### config.mk
export PLATFORM = ihp-sg13g2
export DESIGN_NAME = aes_cmd_ctrl
export DESIGN_NICKNAME = d
export VERILOG_FILES = /design/src/rtl/aes_cmd_ctrl.sv
export SDC_FILE = /design/constraint.sdc
export NUM_CORES = 1
export LEC_CHECK = 0
export BUFFER_PORTS_ARGS = -buffer_cell sg13g2_buf_2
export CORE_AREA = 20 20 338 341
export DETAILED_ROUTE_END_ITERATION = 7
export DIE_AREA = 0 0 358 361
export GPL_ROUTABILITY_DRIVEN = 0
export PLACE_DENSITY = 0.68
export SETUP_SLACK_MARGIN = 0.15
export SYNTH_ARGS = -nofsm -noshare
export SYNTH_HDL_FRONTEND = slang
export SYNTH_SLANG_ARGS = --single-unit
### constraint.sdc
create_clock -name clk -period 24.5 [get_ports clk]
set_clock_uncertainty 0.2 [all_clocks]
set_input_delay 2.45 -clock clk [delete_from_list [all_inputs] [get_ports clk]]
set_output_delay 2.45 -clock clk [all_outputs]
set_load 0.01 [all_outputs]
### src/rtl/aes_cmd_ctrl.sv
// Command front-end for aes_state: accepts key-load/encrypt/decrypt requests, sequences one
// enable pulse per command, and returns a buffered result/status with a WAIT watchdog.
module aes_cmd_ctrl #(
  parameter int unsigned NK      = 8,
  parameter int unsigned NB      = 4,
  parameter int unsigned KEY_W   = 32 * NK,
  parameter int unsigned DATA_W  = 32 * NB,
  parameter int unsigned TIMEOUT = 1023,
  parameter int unsigned CNT_W   = 10
) (
  input  logic              clk,
  input  logic              rst,
  // request port
  input  logic              req_valid,
  output logic              req_ready,
  input  logic [1:0]        req_op,
  input  logic [KEY_W-1:0]  req_key,
  input  logic [DATA_W-1:0] req_data,
  // response port
  output logic              rsp_valid,
  input  logic              rsp_ready,
  output logic [DATA_W-1:0] rsp_data,
  output logic [1:0]        rsp_err,
  output logic              key_loaded,
  // aes_state interface (aes_in / aes_out fields)
  output logic              aes_in_enable,
  output logic [1:0]        aes_in_func,
  output logic [KEY_W-1:0]  aes_in_key,
  output logic [DATA_W-1:0] aes_in_data,
  input  logic [DATA_W-1:0] aes_out_result,
  input  logic              aes_out_ready
);

  localparam logic [1:0] OpIllegal  = 2'd0;
  localparam logic [1:0] OpKey      = 2'd1;
  localparam logic [1:0] ErrOk      = 2'd0;
  localparam logic [1:0] ErrNoKey   = 2'd1;
  localparam logic [1:0] ErrTimeout = 2'd2;
  localparam logic [1:0] ErrIllegal = 2'd3;

  localparam logic [CNT_W-1:0] WdogLast = CNT_W'(TIMEOUT - 1);

  typedef enum logic [1:0] {StIdle, StIssue, StWait, StResp} state_e;

  state_e              state_q, state_d;
  logic [1:0]          op_q, op_d;
  logic [KEY_W-1:0]    key_q, key_d;
  logic [DATA_W-1:0]   data_q, data_d;
  logic [DATA_W-1:0]   rsp_data_q, rsp_data_d;
  logic [1:0]          rsp_err_q, rsp_err_d;
  logic                key_loaded_q, key_loaded_d;
  logic [CNT_W-1:0]    wdog_q, wdog_d;

  always_comb begin
    state_d      = state_q;
    op_d         = op_q;
    key_d        = key_q;
    data_d       = data_q;
    rsp_data_d   = rsp_data_q;
    rsp_err_d    = rsp_err_q;
    key_loaded_d = key_loaded_q;
    wdog_d       = wdog_q;

    unique case (state_q)
      StIdle: begin
        if (req_valid) begin
          op_d   = req_op;
          key_d  = req_key;
          data_d = req_data;
          wdog_d = '0;
          if (req_op == OpIllegal) begin
            rsp_data_d = '0;
            rsp_err_d  = ErrIllegal;
            state_d    = StResp;
          end else if (req_op != OpKey && !key_loaded_q) begin
            // Cipher op without a key: answer directly, aes_state is never enabled.
            rsp_data_d = '0;
            rsp_err_d  = ErrNoKey;
            state_d    = StResp;
          end else begin
            state_d = StIssue;
          end
        end
      end
      StIssue: begin
        if (op_q == OpKey) key_loaded_d = 1'b0;
        state_d = StWait;
      end
      StWait: begin
        // Completion takes priority over the watchdog expiring in the same cycle.
        if (aes_out_ready) begin
          rsp_data_d = (op_q == OpKey) ? '0 : aes_out_result;
          rsp_err_d  = ErrOk;
          if (op_q == OpKey) key_loaded_d = 1'b1;
          state_d = StResp;
        end else if (wdog_q == WdogLast) begin
          rsp_data_d = '0;
          rsp_err_d  = ErrTimeout;
          wdog_d     = '0;
          state_d    = StResp;
        end else begin
          wdog_d = wdog_q + 1'b1;
        end
      end
      StResp: begin
        if (rsp_ready) state_d = StIdle;
      end
      default: state_d = StIdle;
    endcase
  end

  always_ff @(posedge clk or posedge rst) begin
    if (rst) begin
      state_q      <= StIdle;
      op_q         <= 2'd0;
      key_q        <= '0;
      data_q       <= '0;
      rsp_data_q   <= '0;
      rsp_err_q    <= 2'd0;
      key_loaded_q <= 1'b0;
      wdog_q       <= '0;
    end else begin
      state_q      <= state_d;
      op_q         <= op_d;
      key_q        <= key_d;
      data_q       <= data_d;
      rsp_data_q   <= rsp_data_d;
      rsp_err_q    <= rsp_err_d;
      key_loaded_q <= key_loaded_d;
      wdog_q       <= wdog_d;
    end
  end

  // req_ready is gated by rst so it drops in the same cycle reset is asserted.
  assign req_ready     = (state_q == StIdle) && !rst;
  assign rsp_valid     = (state_q == StResp);
  assign rsp_data      = rsp_data_q;
  assign rsp_err       = rsp_err_q;
  assign key_loaded    = key_loaded_q;
  assign aes_in_enable = (state_q == StIssue);
  assign aes_in_func   = op_q;
  assign aes_in_key    = key_q;
  assign aes_in_data   = data_q;

endmodule

==> metrics.md, run 1 <==
| Metric | Value |
|---|---|
| Placed instance area | `0.04729 mm²` |
| Worst min path class | `flip-flop to flip-flop` |
| WP data required | `21850 ps` |
| Crit Path Category | `input pin to output port` |
| Die Ht | `361 µm` |
| Failing checks | `max-fanout violations` |
| Vias | `15812` |
| Layout Utilization | `0.5128` |
| Port Buf Inserts | `1038` |
| Non-Filler Instances | `2707` |
| Nets@finish | `3213` |
| Ys Warns | `1` |
| Main synth FF type | `dfrbpq_1` |
| Share of cells above drive strength 1 | `0.4200` |
| Final Cell Area | `0.05174 mm²` |
| Die width | `358 µm` |
| Post-Syn Area | `0.03768 mm²` |
| Floorplan row count | `84` |
| Worst Setup Start Kind | `input pin` |
| Max-Slew Margin vs Limit | `0.7920` |
| Root buffer cell | `buf_16` |
| Pwr dens | `70.57 mW/mm²` |
| HPWL after DPL | `107800 µm` |
| Via/cell ratio | `5.841` |
| Largest net degree at the start of global routing | `17` |
| Final slew viol count | `0` |
| Post-CTS setup repair buffer count | `0` |
| F_max | `178.6 MHz` |
| Cell variety after synth | `28` |
| First-pass detailed-route iteration total | `4` |
| Post-CTS sizing | `0` |
| Synthesized net count | `1983` |
| TAP cells | `0` |
| Post-synth top area cell | `dfrbpq_1` |
| Full die area | `0.1292 mm²` |
| Status | `finished, violations left` |
| Number of global-route vias before repair | `17341` |
| Hold buffers post-CTS | `0` |
| Synthesis-to-finish area growth | `37.31%` |
| Metal3 wire len | `67920 µm` |
| Post-route DRC | `0` |
| Mapped Cells | `1464` |
| Post-layout min period | `5599 ps` |
| Max-fanout violation count | `1` |
| Unrepaired setup endpoints after global routing | `no` |
| Synth top cells by count | `dfrbpq_1, mux2_1, inv_1, nand2_1, o21ai_1` |
| Clk slew on worst S/H paths | `20 ps` |
| Core area | `0.1009 mm²` |
| Total track usage | `0.1209` |
| Placed cells | `2608` |
| Share of the synthesized area in the top cell type | `0.6877` |
| Grt total ovfl | `0` |
| Wire length on Metal2 | `55840 µm` |
| Initial antenna violation count | `1` |
| Number of I/O pins | `1039` |
| Synth Register Bits | `529` |
| Final ANT Viol Nets | `0` |
| Crit Path Max Fanout | `2` |
| Ant diodes | `0` |
| Metal4 wire length | `1868 µm` |
| Iteration-0 DRC Markers | `831` |
| Fin Hold WS | `93.80 ps` |
| First-pass GRT wire length | `165900 µm` |
| Ranking of synthesized cells by area | `dfrbpq_1, mux2_1, o21ai_1, nand2_1, inv_1` |
| MaxCap Viol Count | `0` |
| Clock Path Buffers | `3` |
| Arrival @ worst endpoint | `2950 ps` |
| VDD IR-drop max | `1.844 mV` |
| # setup viols final | `0` |
| Final Hold Violating Endpoints | `0` |
| Fin crit share | `0.2285` |
| Setup Total Neg Slack | `0 ps` |
| Worst Tran Pin Value | `521.4 ps` |
| Wirelength, routed | `125600 µm` |
| Initial Util | `0.3735` |
| WL/cell | `46.41 µm` |
| Synthesized area per cell | `25.74 µm²` |
| Clock sinks | `529` |
| Clock latency on the worst-skew pair | `330 ps` |
| CTS Buf Count | `84` |
| Seq/Total Area, Yosys | `0.6877` |
| CP endpoint kind | `output port` |
| CTS H-tree depth | `4` |
| CTS tree | `built` |
| Leak pwr | `3520 nW` |
| Count leader, synth | `dfrbpq_1` |
## where the power goes
group | switching (mW) | internal (mW)
clock network | 0.274 | 0.580
registers | 0.160 | 1.73
logic | 0.453 | 0.453
## cell families after synthesis
logic type / count (synthesis) / synth area share
AND/OR/NAND/NOR: 181 / 0.03717
buffers and inverters: 216 / 0.05046
multiplexers: 386 / 0.1859
XOR/XNOR: 8 / 0.003082
flip-flops: 529 / 0.6877
AO/OA/AOI/OAI: 144 / 0.03568
## state kept, by name, indices dropped and copies added, names as in the netlist
signal	count
aes_in_data	128
aes_in_func	2
aes_in_key	256
key_loaded	1
rsp_data	128
rsp_err	2
state_q	2
wdog_q	10
## worst paths after layout
kind                              startpoint               to  slack (ps)  cells after the start
worst max-delay path                     rst        req_ready       18900                      3
worst max register to register     wdog_q[3]     rsp_data[42]       21670                     10
worst min register to register  rsp_data[49]     rsp_data[49]          90                      2
worst min-delay path            rsp_data[49]     rsp_data[49]          90                      2
max in group asynchronous                rst  aes_in_key[112]       20370                      8
min in group asynchronous                rst        wdog_q[6]        2260                      2
## cell type report
cell class                      count  area [µm²]
Multi-Input combinational cell    719        9865
Fill cell                        5330       49150
Clock inverter                      1       5.443
Inverter                          134       729.4
Clock buffer                       98        4445
Timing Repair Buffer             1226       10780
Sequential cell                   529       25920
## routing by layer
layer   part of all wire  track usage
Metal4             0.015     0.001944
Metal5                 0            0
Metal3              0.54       0.2317
Metal2              0.44       0.2505
## layout by cell type (no fill, tap or decap), drive strengths merged, types with 2 or more instances in the layout
cell and n:
and2 4, nand3 6, buf 1324, nor2 15, dfrbpq 529, xnor2 4, nor2b 4, inv 135
a22oi 2, nor3 4, a21o 5, a221oi 2, nand2 133, o21ai 131, nor4 5, a21oi 4
nand2b 5, or3 2, mux2 386, xor2 4
## critical path: stages
cell and delay [ps]:
buf_2 80, nor3_1 250, buf_2 170
## metrics by stage
step                setup WS (ps)  total power, mW
finish                      18900            3.652
global route                18810            3.769
CTS                         18850            3.650
detailed placement          18850            2.793
global placement            18830            2.780
floorplan                   12760            2.340
Power figures use the tool's default switching activity.
==> inputs of run 2 (changes only) <==
--- a/config.mk
+++ b/config.mk
@@ -10,7 +10,7 @@
 export DETAILED_ROUTE_END_ITERATION = 7
 export DIE_AREA = 0 0 358 361
 export GPL_ROUTABILITY_DRIVEN = 0
-export PLACE_DENSITY = 0.68
+export PLACE_DENSITY = 0.71
 export SETUP_SLACK_MARGIN = 0.15
 export SYNTH_ARGS = -nofsm -noshare
 export SYNTH_HDL_FRONTEND = slang
==> constraint.sdc (replaced) <==
create_clock -name clk -period 5 [get_ports clk]
set_clock_uncertainty 0.2 [all_clocks]
set_input_delay 0.5 -clock clk [delete_from_list [all_inputs] [get_ports clk]]
set_output_delay 0.5 -clock clk [all_outputs]
set_load 0.01 [all_outputs]
==> run 2 against run 1 <==
The run still ends with max-fanout violations unresolved. Non-clock buffer count is 3 higher. Critical path depth is 5 higher. Sequential power grew to 4.9 times the previous value. Combinational power grew to 4.9 times the previous value. Clock power grew to 4.9 times the previous value. Power grew to 4.9 times the previous value. Count of clock-buffer cells in the layout stayed put. Global-route usage hardly changed. Critical path type is now flip-flop to flip-flop. Largest power group unchanged.
==> metrics.md, run 2 (synthesis gave the netlist of run 1 again) <==
| Metric | Value |
|---|---|
| Clock Path Buffers | `3 (unchanged)` |
| Ant diodes | `0 (unchanged)` |
| First-pass detailed-route iteration total | `5 (+1)` |
| Worst Setup Start Kind | `flip-flop` |
| Failing checks | `max-fanout violations` |
| Share of cells above drive strength 1 | `0.4214 (+0.001380)` |
| Initial Util | `0.3735 (unchanged)` |
| Core area | `0.1009 mm² (unchanged)` |
| CTS Buf Count | `84 (unchanged)` |
| Reg area | `0.02592 mm² (unchanged)` |
| Clock share of power | `0.234 (about the same)` |
| Placed instance area | `0.04733 mm² (about the same)` |
| Die width | `358 µm (unchanged)` |
| Clock sinks | `529 (unchanged)` |
| Nets@finish | `3216 (+0.093%)` |
| HPWL after DPL | `107100 µm (-0.69%)` |
| Post-layout min period | `2530 ps` |
| F_max | `395.3 MHz` |
| Max-Slew Margin vs Limit | `0.7404 (-0.05159)` |
| Commonest non-fill, non-tap cells in the layout | `buf_2, dfrbpq_1, mux2_1, buf_1, inv_1` |
| Total power | `17.89 mW (+390%)` |
| Synthesis-to-finish area growth | `37.42% (about the same)` |
| Non-Filler Instances | `2710 (+0.11%)` |
| Setup Total Neg Slack | `0 ps (unchanged)` |
| Share of total power in sequential cells | `0.517 (about the same)` |
| CP delay by family, top | `buffers and inverters` |
| Crit Path Max Fanout | `8 (+6)` |
| Placed cells | `2611 (+0.12%)` |
| CTS H-tree depth | `4 (unchanged)` |
| Full die area | `0.1292 mm² (unchanged)` |
| Port Buf Inserts | `1038 (unchanged)` |
| Worst stage delay on the critical path | `480 ps (+230 ps)` |
| Layout Utilization | `0.5132 (about the same)` |
| Arrival @ worst endpoint | `2530 ps (-420 ps)` |
| Number of I/O pins | `1039 (unchanged)` |
| Fin crit share | `0.5060` |
| Die Ht | `361 µm (unchanged)` |
| Leak pwr | `3506 nW (-0.40%)` |
| Floorplan row count | `84 (unchanged)` |
| Grt total ovfl | `0 (unchanged)` |
| Unrepaired setup endpoints after global routing | `no` |
| Sw frac | `0.2435 (+0.0005661)` |
| Most frequent CP cell | `buf_1` |
| WL/cell | `46.03 µm (-0.81%)` |
| Max-fanout violation count | `1 (unchanged)` |
| Iteration-0 DRC Markers | `703 (-15%)` |
| P_sw | `4.357 mW (+390%)` |
| VDD IR-drop max | `4.475 mV (+140%)` |
| Leading cell type in the layout, fill and taps excluded | `buf_2` |
| First-pass GRT wire length | `165400 µm (-0.30%)` |
| Final ANT Viol Nets | `0 (unchanged)` |
| MaxCap Viol Count | `0 (unchanged)` |
| Final slew viol count | `0 (unchanged)` |
| Status | `finished, violations left` |
| Root buffer cell | `buf_16` |
| Total track usage | `0.1207 (-0.0002612)` |
| Via/cell ratio | `5.791 (-0.86%)` |
| Critical path, cell by cell | `nand3_1 > or4_1 > a221oi_1 > buf_1 > buf_1 > buf_1 > buf_1 > o21ai_1` |
| Post-CTS sizing | `0 (unchanged)` |
| Final Hold Violating Endpoints | `0 (unchanged)` |
| Pwr dens | `345.5 mW/mm² (+390%)` |
| Buf/Inv on CP | `4 (+2)` |
| Comb power frac | `0.249 (about the same)` |
| Slowest-stage cell, CP | `a221oi_1` |
| Post-CTS setup repair buffer count | `0 (unchanged)` |
| Clk slew on worst S/H paths | `30 ps (about the same)` |
| CTS tree | `built` |
| Hold buffers post-CTS | `0 (unchanged)` |
| Crit Path Category | `flip-flop to flip-flop` |
| Initial antenna violation count | `2 (+1)` |
| Area of the multi-input gates | `0.009865 mm² (unchanged)` |
| Worst min path class | `flip-flop to flip-flop` |
| # setup viols final | `0 (unchanged)` |
| Final Cell Area | `0.05178 mm² (about the same)` |
| Largest net degree at the start of global routing | `17 (unchanged)` |
| Max reg flops | `256 (unchanged)` |
| Clock latency on the worst-skew pair | `330 ps (about the same)` |
| CP endpoint kind | `flip-flop` |
| WP data required | `5000 ps (-16850 ps)` |
| Number of global-route vias before repair | `17293 (-0.28%)` |
| Post-route DRC | `0 (unchanged)` |
| TAP cells | `0 (unchanged)` |
| Worst Tran Pin Value | `650.8 ps (+129.4 ps)` |
| Vias | `15693 (-0.75%)` |
| Fillers | `5355 (+0.47%)` |
| Wirelength, routed | `124700 µm (-0.70%)` |
| Pint | `13.53 mW (+390%)` |
-- run 2: cell types whose count changed in the layout (fill, tap and decap cells not counted) --
cell | before | now
buf_4 | 0 | 1
inv_4 | 0 | 1
buf_1 | 188 | 187
inv_1 | 135 | 134
buf_2 | 1038 | 1041
-- run 2: power by group through the flow --
| stage | Sequential [mW] | Combinational [mW] | Clock, mW |
|---|---|---|---|
| 2_1_floorplan | 9.46 | 1.82 | 0 |
| 3_3_place_gp | 9.21 | 4.40 | 0 |
| 3_5_place_dp | 9.24 | 4.45 | 0 |
| 4_1_cts | 9.24 | 4.46 | 4.19 |
| 5_1_grt | 9.38 | 4.76 | 4.34 |
| 6_report | 9.26 | 4.45 | 4.18 |
-- run 2: final cells by class --
type                       instances  share of cell area
clock buffer                      98             0.08585
clock inverter                     1           0.0001051
inverter                         134             0.01419
multi-input combinational        719              0.1905
sequential                       529              0.5005
timing repair buffer            1229              0.2089
-- run 2: worst paths after layout --
check / start / endpoint / slack (ps) / cells after the start
max: wdog_q[3] / rsp_data[108] / 2470 / 8
min: rsp_data[70] / rsp_data[70] / 90 / 2
max reg2reg: wdog_q[3] / rsp_data[108] / 2470 / 8
min reg2reg: rsp_data[70] / rsp_data[70] / 90 / 2
max in group asynchronous: rst / aes_in_key[3] / 3010 / 8
min in group asynchronous: rst / rsp_data[121] / 210 / 2
-- run 2: metrics by stage --
step | hold slack, ps | worst slack, ps
after detailed placement | 88.77 | 2272
after global placement | 79.18 | 2337
final | 94.49 | 2470
after global routing | 66.02 | 2145
after CTS | 69.79 | 2412
after floorplan | 86.86 | 1825
-- run 2: layer usage --
metal	vias up	wire length, µm	global-route usage
Metal1	7826	-	-
Metal5	-	118	0
Metal2	7634	55200	0.2483
Metal3	222	67520	0.2320
Metal4	11	1901	0.002625
-- run 2: worst reg2reg max path: stages (launching register included) --
cell	delay, ps
dfrbpq_1	230
nand3_1	230
or4_1	320
a221oi_1	480
buf_1	250
buf_1	200
buf_1	200
buf_1	200
o21ai_1	90
==> inputs of run 3 (changes only) <==
--- a/config.mk
+++ b/config.mk
@@ -10,7 +10,7 @@
 export DETAILED_ROUTE_END_ITERATION = 7
 export DIE_AREA = 0 0 358 361
 export GPL_ROUTABILITY_DRIVEN = 0
-export PLACE_DENSITY = 0.71
+export PLACE_DENSITY = 0.68
 export SETUP_SLACK_MARGIN = 0.15
 export SYNTH_ARGS = -nofsm -noshare
 export SYNTH_HDL_FRONTEND = slang
==> constraint.sdc (replaced) <==
create_clock -name clk -period 2.6 [get_ports clk]
set_clock_uncertainty 0.2 [all_clocks]
set_input_delay 0.26 -clock clk [delete_from_list [all_inputs] [get_ports clk]]
set_output_delay 0.26 -clock clk [all_outputs]
set_load 0.01 [all_outputs]
==> run 3 against run 2 <==
The flow still finishes with violations (max-fanout violations). Count of clock-buffer cells in the layout did not move. Sequential power grew 95%. Setup slack worse by 1900 ps. Via count is 26% higher. Die area is the same. Wire length grew 20%. Final area is 17% higher. Global-route usage up 2.3 points. Hold slack worse by 36 ps. Core utilization rose by 8.6 points. First-iteration DRC count grew 120%. Largest cell class unchanged.
==> metrics.md, run 3 (synthesis gave the netlist of run 1 again) <==
| Metric | Value |
|---|---|
| Number of I/O pins | `1039 (unchanged)` |
| Post-layout min period | `2062 ps (-467.8 ps)` |
| Metal3 Resource Use GR | `0.2503 (+0.01830)` |
| CTS H-tree depth | `4 (unchanged)` |
| Die Ht | `361 µm (unchanged)` |
| Max-fanout violation count | `1 (unchanged)` |
| Setup Total Neg Slack | `0 ps (unchanged)` |
| Grt total ovfl | `0 (unchanged)` |
| Leading cell type in the layout, fill and taps excluded | `buf_2` |
| CTS Buf Count | `84 (unchanged)` |
| VDD IR-drop max | `6.027 mV (+35%)` |
| Full die area | `0.1292 mm² (unchanged)` |
| WP data required | `2590 ps (-2410 ps)` |
| Max-Slew Margin vs Limit | `0.8811 (+0.1407)` |
| Top Usage Layer GRT | `Metal2` |
| Number of global-route vias before repair | `20524 (+19%)` |
| Placed cells | `2632 (+0.80%)` |
| Clock latency on the worst-skew pair | `330 ps (about the same)` |
| Status | `finished, violations left` |
| TAP cells | `0 (unchanged)` |
| Non-Filler Instances | `3247 (+20%)` |
| Post-CTS setup repair buffer count | `0 (unchanged)` |
| Crit Path Category | `flip-flop to flip-flop` |
| Pwr dens | `592.4 mW/mm² (+71%)` |
| Crit Path Max Fanout | `8 (unchanged)` |
| Initial antenna violation count | `1 (-1)` |
| Floorplan row count | `84 (unchanged)` |
| Total track usage | `0.1441 (+0.02343)` |
| Share of cells above drive strength 1 | `0.3557 (-0.06569)` |
| Fin crit share | `0.7930 (+0.2871)` |
| HPWL after DPL | `110800 µm (+3.4%)` |
| Final Hold Violating Endpoints | `0 (unchanged)` |
| # setup viols final | `0 (unchanged)` |
| Port Buf Inserts | `1038 (unchanged)` |
| Die width | `358 µm (unchanged)` |
| Metal4 wire length | `9610 µm (+410%)` |
| Worst Tran Pin Value | `298.0 ps (-352.8 ps)` |
| Arrival @ worst endpoint | `2050 ps (-480 ps)` |
| F_max | `485.0 MHz (+23%)` |
| Vias | `19812 (+26%)` |
| Core area | `0.1009 mm² (unchanged)` |
| Ant diodes | `0 (unchanged)` |
| Layout Utilization | `0.5989 (+0.08567)` |
| Metal2 Resource Use GR | `0.3158 (+0.06752)` |
| Worst Setup Start Kind | `flip-flop` |
| Largest net degree at the start of global routing | `17 (unchanged)` |
| Failing checks | `max-fanout violations` |
| Metal3 wire len | `74090 µm (+9.7%)` |
| GR Util Metal4 | `0.01627 (+0.01364)` |
| Hold path cells | `3 (+1)` |
| Root buffer cell | `buf_16` |
| First-pass GRT wire length | `200100 µm (+21%)` |
| Wirelength, routed | `150100 µm (+20%)` |
| Commonest non-fill, non-tap cells in the layout | `buf_2, dfrbpq_1, dlygate4sd3_1, mux2_1, buf_1` |
| Via/cell ratio | `6.102 (+5.4%)` |
| Wire length on Metal2 | `65560 µm (+19%)` |
| Fillers | `4324 (-19%)` |
| Final slew viol count | `0 (unchanged)` |
| Iteration-0 DRC Markers | `1572 (+120%)` |
| Post-route DRC | `0 (unchanged)` |
| MaxCap Viol Count | `0 (unchanged)` |
| Final ANT Viol Nets | `0 (unchanged)` |
| CTS tree | `built` |
| CP endpoint kind | `flip-flop` |
| First-pass detailed-route iteration total | `5 (unchanged)` |
| Leak pwr | `3248 nW (-7.3%)` |
| Hold buffers post-CTS | `516 (+516)` |
| Clk slew on worst S/H paths | `20 ps (about the same)` |
| Clock Path Buffers | `3 (unchanged)` |
| WL/cell | `46.23 µm (+0.43%)` |
| Nets@finish | `3753 (+17%)` |
| Clock sinks | `529 (unchanged)` |
| Post-CTS sizing | `0 (unchanged)` |
| Synthesis-to-finish area growth | `60.36%` |
| Unrepaired setup endpoints after global routing | `no` |
| Initial Util | `0.3735 (unchanged)` |
| R2R cell count | `7 (-1)` |
| Max reg flops | `256 (unchanged)` |
| Worst min path class | `input pin to flip-flop` |
==> run 3: critical path: stages, from the launching register on <==
cell      delay, ps
dfrbpq_1        230
nand3_1         230
or4_1           310
a221oi_1        200
buf_2           180
buf_1           200
buf_1           220
o21ai_1         140
==> run 3: through the flow <==
| stage | setup WS (ps) | hold slack [ps] | total power, mW | instance area (µm²) |
|---|---|---|---|---|
| floorplan | 770.9 | 86.86 | 21.63 | 37690 |
| global placement | 693.8 | 87.64 | 26.35 | 47550 |
| detailed placement | 626.8 | 89.52 | 26.51 | 47550 |
| CTS | 621.5 | 14.37 | 35.09 | 60430 |
| global route | 421.9 | 44.05 | 36.74 | 60430 |
| finish | 538.1 | 58.66 | 35.80 | 60430 |
==> run 3: worst paths after layout <==
check,startpoint,endpoint,slack (ps)
worst max-delay path,wdog_q[3],rsp_data[21],540
worst min-delay path,req_valid,state_q[1],60
worst max register to register,wdog_q[3],rsp_data[21],540
worst min register to register,rsp_err[0],rsp_err[0],90
max in group asynchronous,rst,aes_in_data[91],1250
min in group asynchronous,rst,aes_in_key[120],100
==> run 3: layout make-up <==
class | count | area (µm²) | share of cell area
clock buffer | 98 | 4445 | 0.07357
inverter | 134 | 742.1 | 0.01228
timing repair buffer | 1766 | 19450 | 0.3219
clock inverter | 1 | 5.443 | 0.00009008
multi-input combinational | 719 | 9865 | 0.1633
sequential | 529 | 25920 | 0.4289
==> run 3: layer usage <==
metal	vias up	part of all wire
Metal5	-	0.0056
Metal4	67	0.064
Metal3	988	0.49
Metal2	9853	0.44
Metal1	8904	-
==> run 3: report_power, final <==
group	internal, mW	switching, mW	total [mW]
combinational	4.73	4.87	9.59
sequential	16.3	1.82	18.1
clock	5.47	2.63	8.10
total	26.5	9.31	35.8
